<file path="src/rtl/pm_noc_tx_arbiter.sv">
// Round-robin, packet-locked arbiter sharing the PM outbound NoC packet path.
// Registered output stage; a lock watchdog releases an owner that stops sending beats.
module pm_noc_tx_arbiter #(
    parameter int NUM_REQ      = 3,
    parameter int PKT_W        = 64,
    parameter int LOCK_TIMEOUT = 1024
) (
    input  logic                     clk_pm_i,
    input  logic                     reset_pm_i,
    input  logic [NUM_REQ-1:0]       req_valid_i,
    input  logic [NUM_REQ*PKT_W-1:0] req_data_i,
    input  logic [NUM_REQ-1:0]       req_last_i,
    output logic [NUM_REQ-1:0]       req_ready_o,
    output logic                     out_valid_o,
    output logic [PKT_W-1:0]         out_data_o,
    output logic                     out_last_o,
    input  logic                     out_ready_i,
    output logic [NUM_REQ-1:0]       grant_o,
    output logic                     busy_o,
    output logic                     timeout_err_o,
    input  logic                     err_clear_i
);

    localparam int IDX_W = $clog2(NUM_REQ);
    localparam int WD_W  = (LOCK_TIMEOUT > 1) ? $clog2(LOCK_TIMEOUT) : 1;

    typedef enum logic {IDLE, LOCKED} state_t;

    state_t             state, state_nx;
    logic [IDX_W-1:0]   owner, owner_nx, rr_ptr, rr_nx, pick_idx, owner_inc;
    logic               pick_valid;
    logic [WD_W-1:0]    wdog, wdog_nx;
    logic               err_nx, room, beat, fire;
    logic [NUM_REQ-1:0] owner_oh;
    logic [PKT_W-1:0]   owner_data;
    logic [IDX_W:0]     cand;

    assign room      = ~out_valid_o | out_ready_i;
    assign owner_oh  = {{(NUM_REQ-1){1'b0}}, 1'b1} << owner;
    assign beat      = (state == LOCKED) & req_valid_i[owner] & room;
    assign owner_inc = (owner == IDX_W'(NUM_REQ-1)) ? '0 : owner + 1'b1;

    assign grant_o     = (state == LOCKED) ? owner_oh : '0;
    assign busy_o      = (state == LOCKED);
    assign req_ready_o = (state == LOCKED && room) ? owner_oh : '0;

    // First valid requester scanning upward from rr_ptr, wrapping at NUM_REQ.
    always_comb begin
        pick_valid = 1'b0;
        pick_idx   = '0;
        cand       = '0;
        for (int unsigned i = 0; i < NUM_REQ; i++) begin
            cand = {1'b0, rr_ptr} + (IDX_W+1)'(i);
            if (cand >= (IDX_W+1)'(NUM_REQ))
                cand = cand - (IDX_W+1)'(NUM_REQ);
            if (!pick_valid && req_valid_i[cand]) begin
                pick_valid = 1'b1;
                pick_idx   = cand[IDX_W-1:0];
            end
        end
    end

    always_comb begin
        owner_data = '0;
        for (int unsigned i = 0; i < NUM_REQ; i++)
            if (owner == IDX_W'(i))
                owner_data = req_data_i[i*PKT_W +: PKT_W];
    end

    always_comb begin
        state_nx = state;
        owner_nx = owner;
        rr_nx    = rr_ptr;
        wdog_nx  = wdog;
        fire     = 1'b0;
        case (state)
            IDLE: begin
                if (pick_valid) begin
                    state_nx = LOCKED;
                    owner_nx = pick_idx;
                    wdog_nx  = '0;
                end
            end
            LOCKED: begin
                if (beat) begin
                    wdog_nx = '0;
                    if (req_last_i[owner]) begin
                        state_nx = IDLE;
                        rr_nx    = owner_inc;
                    end
                end else if (room && LOCK_TIMEOUT > 0) begin
                    // Downstream backpressure (no room) freezes the watchdog.
                    if (wdog == WD_W'(LOCK_TIMEOUT-1)) begin
                        fire     = 1'b1;
                        state_nx = IDLE;
                        rr_nx    = owner_inc;
                    end else begin
                        wdog_nx = wdog + 1'b1;
                    end
                end
            end
            default: state_nx = IDLE;
        endcase
        err_nx = fire | (timeout_err_o & ~err_clear_i);
    end

    always_ff @(posedge clk_pm_i) begin
        if (reset_pm_i) begin
            state         <= IDLE;
            owner         <= '0;
            rr_ptr        <= '0;
            wdog          <= '0;
            timeout_err_o <= 1'b0;
            out_valid_o   <= 1'b0;
            out_data_o    <= '0;
            out_last_o    <= 1'b0;
        end else begin
            state         <= state_nx;
            owner         <= owner_nx;
            rr_ptr        <= rr_nx;
            wdog          <= wdog_nx;
            timeout_err_o <= err_nx;
            if (beat) begin
                out_valid_o <= 1'b1;
                out_data_o  <= owner_data;
                out_last_o  <= req_last_i[owner];
            end else if (out_ready_i) begin
                out_valid_o <= 1'b0;
            end
        end
    end

endmodule

</file>
<file path="config.mk">
export PLATFORM = ihp-sg13g2
export DESIGN_NAME = pm_noc_tx_arbiter
export DESIGN_NICKNAME = d
export VERILOG_FILES = /design/src/rtl/pm_noc_tx_arbiter.sv
export SDC_FILE = /design/constraint.sdc
export NUM_CORES = 1
export LEC_CHECK = 0
export ABC_AREA = 0
export BUFFER_PORTS_ARGS = -buffer_cell sg13g2_buf_2
export CAP_MARGIN = 20
export CORE_ASPECT_RATIO = 1.1
export CORE_MARGIN = 20
export CORE_UTILIZATION = 39
export CTS_BUF_LIST = sg13g2_buf_4
export DETAILED_ROUTE_END_ITERATION = 8
export GPL_TIMING_DRIVEN = 0
export PLACE_DENSITY = 0.8
export SYNTH_ARGS = -nofsm -noshare
export SYNTH_HDL_FRONTEND = slang
export SYNTH_SLANG_ARGS = --single-unit
export TNS_END_PERCENT = 10
</file>
<file path="constraint.sdc">
create_clock -name clk_pm_i -period 1.3 [get_ports clk_pm_i]
set_input_delay 0.26 -clock clk_pm_i [delete_from_list [all_inputs] [get_ports clk_pm_i]]
set_output_delay 0.26 -clock clk_pm_i [all_outputs]
set_load 0.01 [all_outputs]
</file>
<file path="ihp-sg13g2_excerpts/config.mk">
# Excerpt of ihp-sg13g2/config.mk
# A value set with ?= is a default, which the design's own settings replace.
export DONT_USE_CELLS += \
sg13g2_lgcp_1 \
sg13g2_sighold \
sg13g2_slgcp_1 \
sg13g2_dfrbp_2
export IO_PLACER_V ?= Metal2
export IO_PLACER_H ?= Metal3
export CORE_MARGIN ?= 17.5
export PLACE_DENSITY ?= 0.65
export MIN_ROUTING_LAYER    ?= Metal2
export MAX_ROUTING_LAYER    ?= Metal5
</file>
<file path="ihp-sg13g2_excerpts/tech.lef">
# Excerpt of ihp-sg13g2/lef/sg13g2_tech.lef
LAYER Metal2
  TYPE ROUTING ;
  DIRECTION VERTICAL ;
  PITCH 0.48 ;
  WIDTH 0.20 ;
END Metal2
LAYER Metal3
  TYPE ROUTING ;
  DIRECTION HORIZONTAL ;
  PITCH 0.42 ;
  WIDTH 0.20 ;
END Metal3
LAYER Metal4
  TYPE ROUTING ;
  DIRECTION VERTICAL ;
  PITCH 0.48 ;
  WIDTH 0.20 ;
END Metal4
LAYER Metal5
  TYPE ROUTING ;
  DIRECTION HORIZONTAL ;
  PITCH 0.42 ;
  WIDTH 0.20 ;
END Metal5
# Excerpt of ihp-sg13g2/lef/sg13g2_stdcell.lef
SITE CoreSite
  CLASS CORE ;
  SIZE 0.48 BY 3.78 ;
END CoreSite
</file>
<file path="ihp-sg13g2_excerpts/setRC.tcl">
# Excerpt of ihp-sg13g2/setRC.tcl
# Resistance in kohm and capacitance in pF, per um of wire. Final timing uses extracted values instead.
set_layer_rc -layer Metal2 -resistance 2.53519E-03 -capacitance 1.69121E-04
set_layer_rc -layer Metal3 -resistance 1.54329E-03 -capacitance 1.82832E-04
set_layer_rc -layer Metal4 -resistance 6.31424E-04 -capacitance 1.66454E-04
set_layer_rc -layer Metal5 -resistance 6.84051E-04 -capacitance 8.57431E-05
set_wire_rc -signal -resistance 2.07259E-03 -capacitance 1.73072E-04
set_wire_rc -clock -resistance 2.48603E-03 -capacitance 1.44812E-04
</file>
<file path="ihp-sg13g2_excerpts/cells.lib">
/* An excerpt, not the whole library; the values are those that the flow read. Cells: for some kinds
   of gate, the type with the most total area after synthesis of run 1. It also covers part of the
   worst setup path after layout of run 1. Some of that path's arcs have their delay table, with
   only the index points near the path's slews and loads. Everything else is left out. */
/* ihp-sg13g2/lib/sg13g2_stdcell_typ_1p20V_25C.lib */
library (sg13g2_stdcell_typ_1p20V_25C) {
  delay_model : table_lookup;
  capacitive_load_unit (1,pf);
  leakage_power_unit : "1pW";
  time_unit : "1ns";
  voltage_unit : "1V";
  nom_temperature : 25;
  nom_voltage : 1.2;
  operating_conditions (sg13g2_stdcell_typ_1p20V_25C) {
    process : 1;
    temperature : 25;
    voltage : 1.2;
  }
  lu_table_template (TIMING_DELAY_7x7ds1) {
    variable_1 : input_net_transition;
    variable_2 : total_output_net_capacitance;
  }
  cell (sg13g2_a221oi_1) {
    area : 14.5152;
    cell_leakage_power : 157.856;
    pin (Y) {
      direction : "output";
      function : "!((A1*A2)+(B1*B2)+C1)";
    }
    pin (A1) {
      direction : "input";
      capacitance : 0.00296655;
    }
    pin (A2) {
      direction : "input";
      capacitance : 0.00300247;
    }
    pin (B1) {
      direction : "input";
      capacitance : 0.00292453;
    }
    pin (B2) {
      direction : "input";
      capacitance : 0.00302059;
    }
    pin (C1) {
      direction : "input";
      capacitance : 0.0028559;
    }
  }
  cell (sg13g2_and2_1) {
    area : 9.072;
    pin (X) {
      direction : "output";
      function : "(A*B)";
      timing () {
        related_pin : "B";
        timing_sense : positive_unate;
        timing_type : combinational;
        cell_rise (TIMING_DELAY_7x7ds1) {
          index_1 ("0.0186, 0.0966, 0.174");
          index_2 ("0.001, 0.0234, 0.039");
          values ( \
            "0.0708644, 0.139707, 0.183297", \
            "0.101782, 0.171414, 0.21506", \
            "0.12286, 0.19369, 0.237393" \
          );
        }
      }
    }
    pin (A) {
      direction : "input";
      capacitance : 0.00254256;
    }
    pin (B) {
      direction : "input";
      capacitance : 0.00253612;
    }
  }
  cell (sg13g2_buf_2) {
    area : 9.072;
    pin (X) {
      direction : "output";
      function : "A";
      timing () {
        related_pin : "A";
        timing_sense : positive_unate;
        timing_type : combinational;
        cell_rise (TIMING_DELAY_7x7ds1) {
          index_1 ("0.0186, 0.0966, 0.174");
          index_2 ("0.001, 0.0468, 0.078");
          values ( \
            "0.0560683, 0.126202, 0.169967", \
            "0.0935084, 0.164723, 0.20844", \
            "0.117733, 0.190429, 0.234213" \
          );
        }
      }
    }
    pin (A) {
      direction : "input";
      capacitance : 0.00261926;
    }
  }
  cell (sg13g2_buf_8) {
    area : 23.5872;
    cell_leakage_power : 692.69;
    pin (X) {
      direction : "output";
      function : "A";
    }
    pin (A) {
      direction : "input";
      capacitance : 0.00856578;
    }
  }
  cell (sg13g2_dfrbpq_1) {
    area : 48.9888;
    cell_leakage_power : 510.516;
    pin (Q) {
      direction : "output";
      function : "IQ";
    }
    pin (CLK) {
      direction : "input";
      capacitance : 0.00276968;
    }
    pin (D) {
      direction : "input";
      capacitance : 0.00141962;
    }
    pin (RESET_B) {
      direction : "input";
      capacitance : 0.00508666;
    }
    ff (IQ,IQN) {
      clear : "RESET_B'";
      clocked_on : "CLK";
      next_state : "D";
    }
  }
  cell (sg13g2_dfrbpq_2) {
    area : 50.8032;
    pin (Q) {
      direction : "output";
      function : "IQ";
      timing () {
        related_pin : "CLK";
        timing_sense : non_unate;
        timing_type : rising_edge;
        cell_fall (TIMING_DELAY_7x7ds1) {
          index_1 ("0.0186, 0.0966, 0.174");
          index_2 ("0.001, 0.0468, 0.078");
          values ( \
            "0.166796, 0.229169, 0.264228", \
            "0.204373, 0.266674, 0.301771", \
            "0.229688, 0.291984, 0.327085" \
          );
        }
      }
    }
    pin (CLK) {
      direction : "input";
      capacitance : 0.00277906;
    }
    pin (D) {
      direction : "input";
      capacitance : 0.00142328;
    }
    pin (RESET_B) {
      direction : "input";
      capacitance : 0.00513072;
    }
    ff (IQ,IQN) {
      clear : "RESET_B'";
      clocked_on : "CLK";
      next_state : "D";
    }
  }
  cell (sg13g2_mux2_1) {
    area : 18.144;
    cell_leakage_power : 246.339;
    pin (X) {
      direction : "output";
      function : "(!S*A0)+(S*A1)";
    }
    pin (A0) {
      direction : "input";
      capacitance : 0.00278055;
    }
    pin (A1) {
      direction : "input";
      capacitance : 0.00288461;
    }
    pin (S) {
      direction : "input";
      capacitance : 0.00505031;
    }
  }
  cell (sg13g2_nor2b_2) {
    area : 12.7008;
    pin (Y) {
      direction : "output";
      function : "!(A+!B_N)";
      timing () {
        related_pin : "A";
        timing_sense : negative_unate;
        timing_type : combinational;
        cell_rise (TIMING_DELAY_7x7ds1) {
          index_1 ("0.0186, 0.0966");
          index_2 ("0.001, 0.0468");
          values ( \
            "0.0307219, 0.166918", \
            "0.0513053, 0.202243" \
          );
        }
      }
    }
    pin (A) {
      direction : "input";
      capacitance : 0.00567165;
    }
    pin (B_N) {
      direction : "input";
      capacitance : 0.00268047;
    }
  }
  cell (sg13g2_nor3_2) {
    area : 16.3296;
    cell_leakage_power : 185.71;
    pin (Y) {
      direction : "output";
      function : "!(A+B+C)";
    }
    pin (A) {
      direction : "input";
      capacitance : 0.00575969;
    }
    pin (B) {
      direction : "input";
      capacitance : 0.0057518;
    }
    pin (C) {
      direction : "input";
      capacitance : 0.00557185;
    }
  }
}
</file>
==> Use of the excerpt's cells after synthesis of run 1 <==
{ "synth_cell_usage": {"columns": ["lib_cell", "count", "total_area_um2"], "rows": [
  ["dfrbpq_1", 82, 4017.1],
  ["mux2_1", 71, 1288.2],
  ["a221oi_1", 64, 929.0],
  ["nor3_2", 52, 849.1],
  ["buf_8", 12, 283.0],
  ["buf_2", 10, 90.7],
  ["and2_1", 6, 54.4],
  ["types not in the excerpt (26)", 219, 1857.8],
  ["total", 516, 9369.4]
]} }

==> Slew, load and delay along the final worst setup path of run 1 <==
Loads are pin plus wire capacitance. Wire resistance can move a delay away from a plain table lookup.
{ "layout_launch": {"kind": "reg2out", "launch_clock_arrival_ns": 0.3001} }
{ "layout_path_arcs": {"columns": ["lib_cell", "arc", "edge_in_out", "input_wire_delay_ns", "in_slew_ns", "fanout", "output_load_pF", "arc_delay_ns"], "rows": [
  ["dfrbpq_2", "CLK to Q", "rise to fall", 0.0000, 0.0474, 2, 0.0117, 0.1952],
  ["buf_8", "A to X", "fall to fall", 0.0001, 0.0313, 2, 0.0218, 0.0763],
  ["buf_16", "A to X", "fall to fall", 0.0004, 0.0238, 5, 0.0425, 0.0729],
  ["nor2b_2", "A to Y", "fall to rise", 0.0003, 0.0237, 1, 0.0097, 0.0582],
  ["buf_8", "A to X", "rise to rise", 0.0001, 0.0568, 2, 0.0282, 0.0850],
  ["buf_16", "A to X", "rise to rise", 0.0007, 0.0285, 3, 0.0300, 0.0664],
  ["buf_16", "A to X", "rise to rise", 0.0006, 0.0217, 4, 0.0178, 0.0608],
  ["and2_1", "B to X", "rise to rise", 0.0003, 0.0186, 1, 0.0036, 0.0789],
  ["buf_2", "A to X", "rise to rise", 0.0000, 0.0304, 1, 0.0154, 0.0837]
]} }
{ "layout_capture": {"arrival_ns": 1.0800, "t_required_ns": 1.0400, "setup_slack_ns": -0.0400} }

==> impl_metrics.json, run 1 <==
{
  "antenna_cells": 0,
  "criticalPathCategory": "flip-flop to primary output",
  "wl_metal2_um": 14500,
  "viasPerCell": 5.48,
  "cts.path.max_buffers": 2,
  "dp.cells": 917,
  "reg2reg_setup_slack_ns": -0.01,
  "wl_metal3_um": 12700,
  "drv_fanout": 1,
  "hpwl_um": 23500,
  "drv_cap": 0,
  "htreeDepth": 4,
  "taps": 0,
  "antenna_found_initial": 0,
  "seq_area_frac_synth_pct": 42.9,
  "p_leak_uw": 0.698,
  "finalClockSkew_ns": 0.00727,
  "final-setup-viol-count": 6,
  "powerDensity_nw_per_um2": 450,
  "drive_above_1_share_pct": 46.5,
  "cp-start-kind": "flip-flop",
  "cts-root-buf": "buf_4",
  "clock_latency_ns": 0.30,
  "drc": 0,
  "end_kind": "primary output",
  "synth.top_cell.area_share_pct": 42.9,
  "netlist_area_um2": 9370,
  "grt_pass1_vias": 5477,
  "hp-class": "input port to flip-flop",
  "vias": 5274,
  "rows": 42,
  "cts_buffers": 17,
  "syn_inst": 516,
  "p_total_uw": 6270,
  "regToRegEndpoint": "out_data_o[63]$_SDFFE_PP0P_",
  "grt_usage_pct": 9.73,
  "clk_pin_slew_ns": 0.05,
  "status": "finished with violations",
  "grt_pass1_wl_um": 41000,
  "start_util_pct": 40.0,
  "final-hold-violation-count": 0,
  "relSlewSlack_pct": 89.2,
  "synth.yosys.warnings": 1,
  "drtIter0Drc": 283,
  "dr.pass1.iters": 5,
  "clock-sinks": 82,
  "grt_max_degree": 17,
  "die-area_um2": 38000,
  "nets": 1153,
  "wl_metal4_um": 836,
  "cts_tree": "done",
  "min_period_ns": 1.34,
  "required_ns": 1.04,
  "endpoint": "grant_o[1]",
  "ir_worst_vdd_mv": 5.04,
  "gp_congestion": 0.625,
  "startpoint": "owner[1]$_SDFFE_PP0P_",
  "wire_per_inst_um": 29.1,
  "critical_path.max_fanout": 5,
  "failed_checks": "fanout limit, setup timing",
  "rr_startpoint": "owner[1]$_SDFFE_PP0P_",
  "area_growth_pct": 48.9,
  "yosys-top-cells-area": "dfrbpq_1 (43%), mux2_1 (14%), a221oi_1 (9.9%), nor3_2 (9.1%), nor2_1 (5.7%)",
  "post-route-period-util_pct": 103,
  "yosysUniqueCellTypes": 33,
  "cts_hold_buf": 0,
  "drv_slew": 0,
  "die_h_um": 203,
  "ys_ff_latch": 82,
  "wirelength_um": 28000,
  "syn_avg_cell_area_um2": 18.2,
  "detail-route-antenna-nets": 0,
  "io_pins": 276,
  "die_x_um": 188,
  "grt_overflow": 0,
  "grt_setup_unrepaired": "yes",
  "io_buffers": 274,
  "r2r_cells": 11,
  "critical_path_arrival_ns": 1.08,
  "stdcell_count": 963,
  "core_um2": 23400,
  "setup_slack_ns": -0.0400,
  "worst_slew_pin_slew_ns": 0.272,
  "max_freq_ghz": 0.746,
  "yosys.area.top_type": "dfrbpq_1"
}
[power by group]
group	total, µW	switching (µW)	internal [µW]
logic	1430	665	761
registers	3740	73.1	3660
clock network	1110	601	509
[cell families (layout without fill, tap and decap cells)]
logic type	count (synthesis)	after routing	synth area share, %
buffers and inverters	61	427	7.13
AND/OR/NAND/NOR	207	207	23.2
multiplexers	71	71	13.7
other	1	82	0.0775
flip-flops	82	82	42.9
AO/OA/AOI/OAI	94	94	13.0
[through the flow]
step	util, %	hold WS, ns	cell area, µm²	worst slack (ns)	setup TNS, ns
floorplan	-	0.276	9960	0.169	0
global placement	53.2	0.300	12400	-0.0573	-0.446
detailed placement	54.6	0.302	12800	-0.726	-38.33
CTS	59.2	0.155	13900	-0.190	-2.31
global route	59.6	0.136	13900	-0.164	-2.86
finish	59.6	0.178	13900	-0.0400	-0.121
[critical path: stages (launching register included)]
cell,delay (ns)
dfrbpq_2,0.20
buf_8,0.08
buf_16,0.07
nor2b_2,0.06
buf_8,0.08
buf_16,0.07
buf_16,0.06
and2_1,0.08
buf_2,0.08
[layer usage]
metal   vias to the layer above  GRT usage (%)  share of wire [%]
Metal5                        -              0                  0
Metal3                      128           15.7                 45
Metal1                     2790              -                  -
Metal4                        2         0.0701                3.0
Metal2                     2354           24.1                 52
[how the worst min path moves through the flow]
stage | from | endpoint | slack (ns) | cells past startpoint
finish | out_ready_i | out_valid_o$_SDFFE_PP0P_ | 0.18 | 3
global route | out_ready_i | out_valid_o$_SDFFE_PP0P_ | 0.14 | 3
CTS | req_valid_i[1] | owner[0]$_SDFFE_PP0P_ | 0.16 | 3
detailed placement | wdog[8]$_SDFFE_PP0P_ | wdog[8]$_SDFFE_PP0P_ | 0.30 | 1
global placement | wdog[8]$_SDFFE_PP0P_ | wdog[8]$_SDFFE_PP0P_ | 0.30 | 1
floorplan | wdog[8]$_SDFFE_PP0P_ | wdog[8]$_SDFFE_PP0P_ | 0.28 | 1
[cell usage in the layout, fill, tap and decap left out, types with 13 or more instances in the layout]
master,Yosys,routed
mux2_1,71,70
nor2_2,2,27
buf_1,31,51
buf_4,2,25
nor3_1,21,19
tiehi,1,82
a221oi_1,64,64
buf_2,10,296
dfrbpq_1,82,81
inv_1,4,17
a21oi_1,13,13
buf_8,12,27
nor3_2,52,54
nor2_1,74,49
[sequential cells by signal, indices dropped and copies added, names as in the netlist]
signal and count:
out_last_o 1, wdog 10, rr_ptr 2, timeout_err_o 1, out_data_o 64, out_valid_o 1
busy_o 1, owner 2
[final cells by class]
class,instances,area (µm²)
flip-flops and latches,82,4020
inverters,6,49.0
fillers,1227,9450
clock buffers,17,247
multi-input cells,372,4790
plain buffers,52,791
clock inverters,14,76.2
tie cells,82,595
repair buffers,338,3380
[cells in the mapped netlist]
cell type,n
inv_1,4
inv_2,1
mux2_1,71
a21o_1,1
nand2_1,10
nand3_1,5
o21ai_1,12
and2_1,6
buf_1,31
a21oi_1,13
a21oi_2,1
inv_4,1
buf_8,12
tiehi,1
nor2b_1,9
nor3_1,21
nor3_2,52
dfrbpq_1,82
buf_4,2
and3_1,3
a22oi_1,3
nand2_2,1
nand3b_1,6
a221oi_1,64
and3_2,1
buf_2,10
nor2_2,2
nand4_1,6
nor2_1,74
nand2b_1,5
nor4_2,1
and4_1,1
or2_1,4
[repair_timing]
item,CTS,global route
endpoints found under the setup margin,81,74
pin swaps,6,8
setup buffers,11,9
resized for setup,113,32
endpoints found under the hold margin,0,0
(Power assumes the default switching activity.)
==> run 2: changes to the inputs <==
==> constraint.sdc (replaced) <==
create_clock -name clk_pm_i -period 1.3 [get_ports clk_pm_i]
set_input_delay 0.39 -clock clk_pm_i [delete_from_list [all_inputs] [get_ports clk_pm_i]]
set_output_delay 0.39 -clock clk_pm_i [all_outputs]
set_load 0.01 [all_outputs]
==> run 2 against run 1 <==
  * Clock-buffer cell count unchanged
  * Worst hold slack better by 0.13 ns
  * Register-to-register slack worse by 0.12 ns
  * Worst setup slack worse by 0.13 ns
  * Die area unchanged
  * Wire length up 0.20%
  * Flip-flop and latch count unchanged
  * Non-clock buffer count down 2
  * First-iteration DRC count down 8.5%
  * Critical endpoint unchanged
  * The flow still finishes with violations (fanout limit, setup timing)
  * Sequential power about the same
  * Global-route usage about the same
  * Clock power about the same
==> impl_metrics.json, run 2 (synthesis gave the netlist of run 1 again) <==
{
  "status": "finished with violations",
  "failed_checks": "fanout limit, setup timing",
  "taps": 0,
  "detail-route-antenna-nets": 0,
  "grt_setup_unrepaired": "yes",
  "cp_cell_sequence": "buf_8 -> buf_16 -> nor2b_2 -> buf_8 -> buf_16 -> buf_16 -> and2_1 -> buf_2",
  "wirelength_um": 28100,
  "hpwl_um": 23500,
  "clock_latency_ns": 0.31,
  "dp.cells": 917,
  "final_util_pct": 59.4,
  "p_leak_uw": 0.700,
  "regMostFlops": "out_data_o",
  "criticalPathCategory": "flip-flop to primary output",
  "layout.cells.most_common": "buf_2",
  "seq_area_um2": 4020,
  "final-hold-violation-count": 0,
  "grt_pass1_vias": 5490,
  "ir_worst_vdd_mv": 3.22,
  "cp-start-kind": "flip-flop",
  "hp-class": "input port to flip-flop",
  "start_util_pct": 40.0,
  "cts_hold_buf": 0,
  "clk_pin_slew_ns": 0.05,
  "cts_buffers": 17,
  "die_x_um": 188,
  "antenna_found_initial": 0,
  "critPathTopFamily": "buffers and inverters",
  "worst_slew_pin_slew_ns": 0.273,
  "grt_max_degree": 17,
  "multi_input_area_um2": 4770,
  "viasPerCell": 5.46,
  "drv_slew": 0,
  "critical_path.max_fanout": 5,
  "drv_cap": 0,
  "cts.path.max_buffers": 2,
  "finalClockSkew_ns": 0.00775,
  "post-route-period-util_pct": 113,
  "grt_overflow": 0,
  "min_period_ns": 1.47,
  "place_ws_ns": -0.726,
  "area_growth_pct": 48.2,
  "drv_fanout": 1,
  "setup_slack_ns": -0.174,
  "drive_above_1_share_pct": 45.5,
  "crit_buf_inv": 6,
  "final-setup-viol-count": 45,
  "vias": 5250,
  "largest_reg_flops": 64,
  "netSwitchingPower_uw": 1340,
  "required_ns": 0.91,
  "end_kind": "primary output",
  "htreeDepth": 4,
  "final_cell_mix": "buf_2 (294), tiehi (82), dfrbpq_1 (80)",
  "cts_tree": "done",
  "power_frac_clock_pct": 17.8,
  "seqPwrFrac_pct": 59.6,
  "intPower_uw": 4920,
  "relSlewSlack_pct": 89.1,
  "largestRegisters": "out_data_o (64), wdog (10)",
  "powerDensity_nw_per_um2": 451,
  "max_freq_ghz": 0.678,
  "grt_pass1_wl_um": 41000,
  "p_comb_share_pct": 22.6,
  "stdcell_count": 961,
  "slowest_stage": "dfrbpq_2",
  "drtIter0Drc": 259,
  "die_h_um": 203,
  "gp_congestion": 0.625,
  "io_buffers": 274,
  "rows": 42,
  "swShare_pct": 21.4,
  "fillerInstances": 1225,
  "drc": 0,
  "core_um2": 23400,
  "dr.pass1.iters": 5,
  "antenna_cells": 0,
  "clock-sinks": 82,
  "grt_usage_pct": 9.73,
  "nets": 1151,
  "io_pins": 276,
  "die-area_um2": 38000,
  "cp_slowest_stage_delay_ns": 0.19,
  "cpMostUsedCell": "buf_16",
  "critical_path_arrival_ns": 1.08,
  "wire_per_inst_um": 29.2,
  "cts-root-buf": "buf_4"
}
-- run 2: cell types whose count changed in the layout (fill, tap and decap cells not counted), sizes merged --
cell,delta
buf,-2
-- run 2: cell type report --
type                    count  area share [%]
multi-input cells         372            34.3
flip-flops and latches     82            29.0
repair buffers            335            24.0
plain buffers              53            5.74
tie cells                  82            4.29
clock buffers              17            1.78
clock inverters            14           0.549
inverters                   6           0.353
-- run 2: stage by stage --
step                      setup TNS [ns]  total power [µW]  hold slack [ns]  area, µm²
final                              -2.77              6270            0.306      13900
after detailed placement          -41.69              5020            0.302      12800
after CTS                          -5.84              6290            0.285      13800
after floorplan                        0              4440            0.276       9960
after global placement             -8.11              4940            0.300      12400
after global routing               -8.63              6520            0.266      13900
-- run 2: path summary, 6_finish.rpt --
check / slack, ns / endpoint / from / cells past startpoint
max: -0.17 / grant_o[1] / owner[1]$_SDFFE_PP0P_ / 8
min: 0.31 / timeout_err_o$_SDFF_PP0_ / err_clear_i / 4
max reg2reg: -0.13 / out_data_o[63]$_SDFFE_PP0P_ / owner[1]$_SDFFE_PP0P_ / 10
min reg2reg: 0.32 / out_data_o[9]$_SDFFE_PP0P_ / out_data_o[9]$_SDFFE_PP0P_ / 2
-- run 2: worst register-to-register path, stage by stage, from the launching register on --
cell	delay (ns)
dfrbpq_2	0.19
buf_8	0.08
buf_16	0.07
nor2b_2	0.06
buf_8	0.09
buf_16	0.07
buf_1	0.19
buf_1	0.14
buf_1	0.17
a221oi_1	0.16
nor3_2	0.08
-- run 2: power groups by stage --
stage	clock network, µW	logic, µW	registers, µW
floorplan	0	636	3800
global placement	0	1180	3770
detailed placement	0	1250	3770
CTS	1150	1410	3730
global route	1240	1530	3740
finish	1110	1420	3730
-- run 2: per-layer routing --
metal	track usage, %	routed length, µm	vias to the layer above
Metal5	0	1	-
Metal1	-	-	2784
Metal3	15.7	12700	132
Metal4	0.0701	735	2
Metal2	24.0	14600	2332
-- run 2: repair_timing --
action,CTS,global route
cloned,0,0
setup buffers,10,7
pin swaps,3,3
setup endpoints to repair,81,75
gates resized for setup,103,25
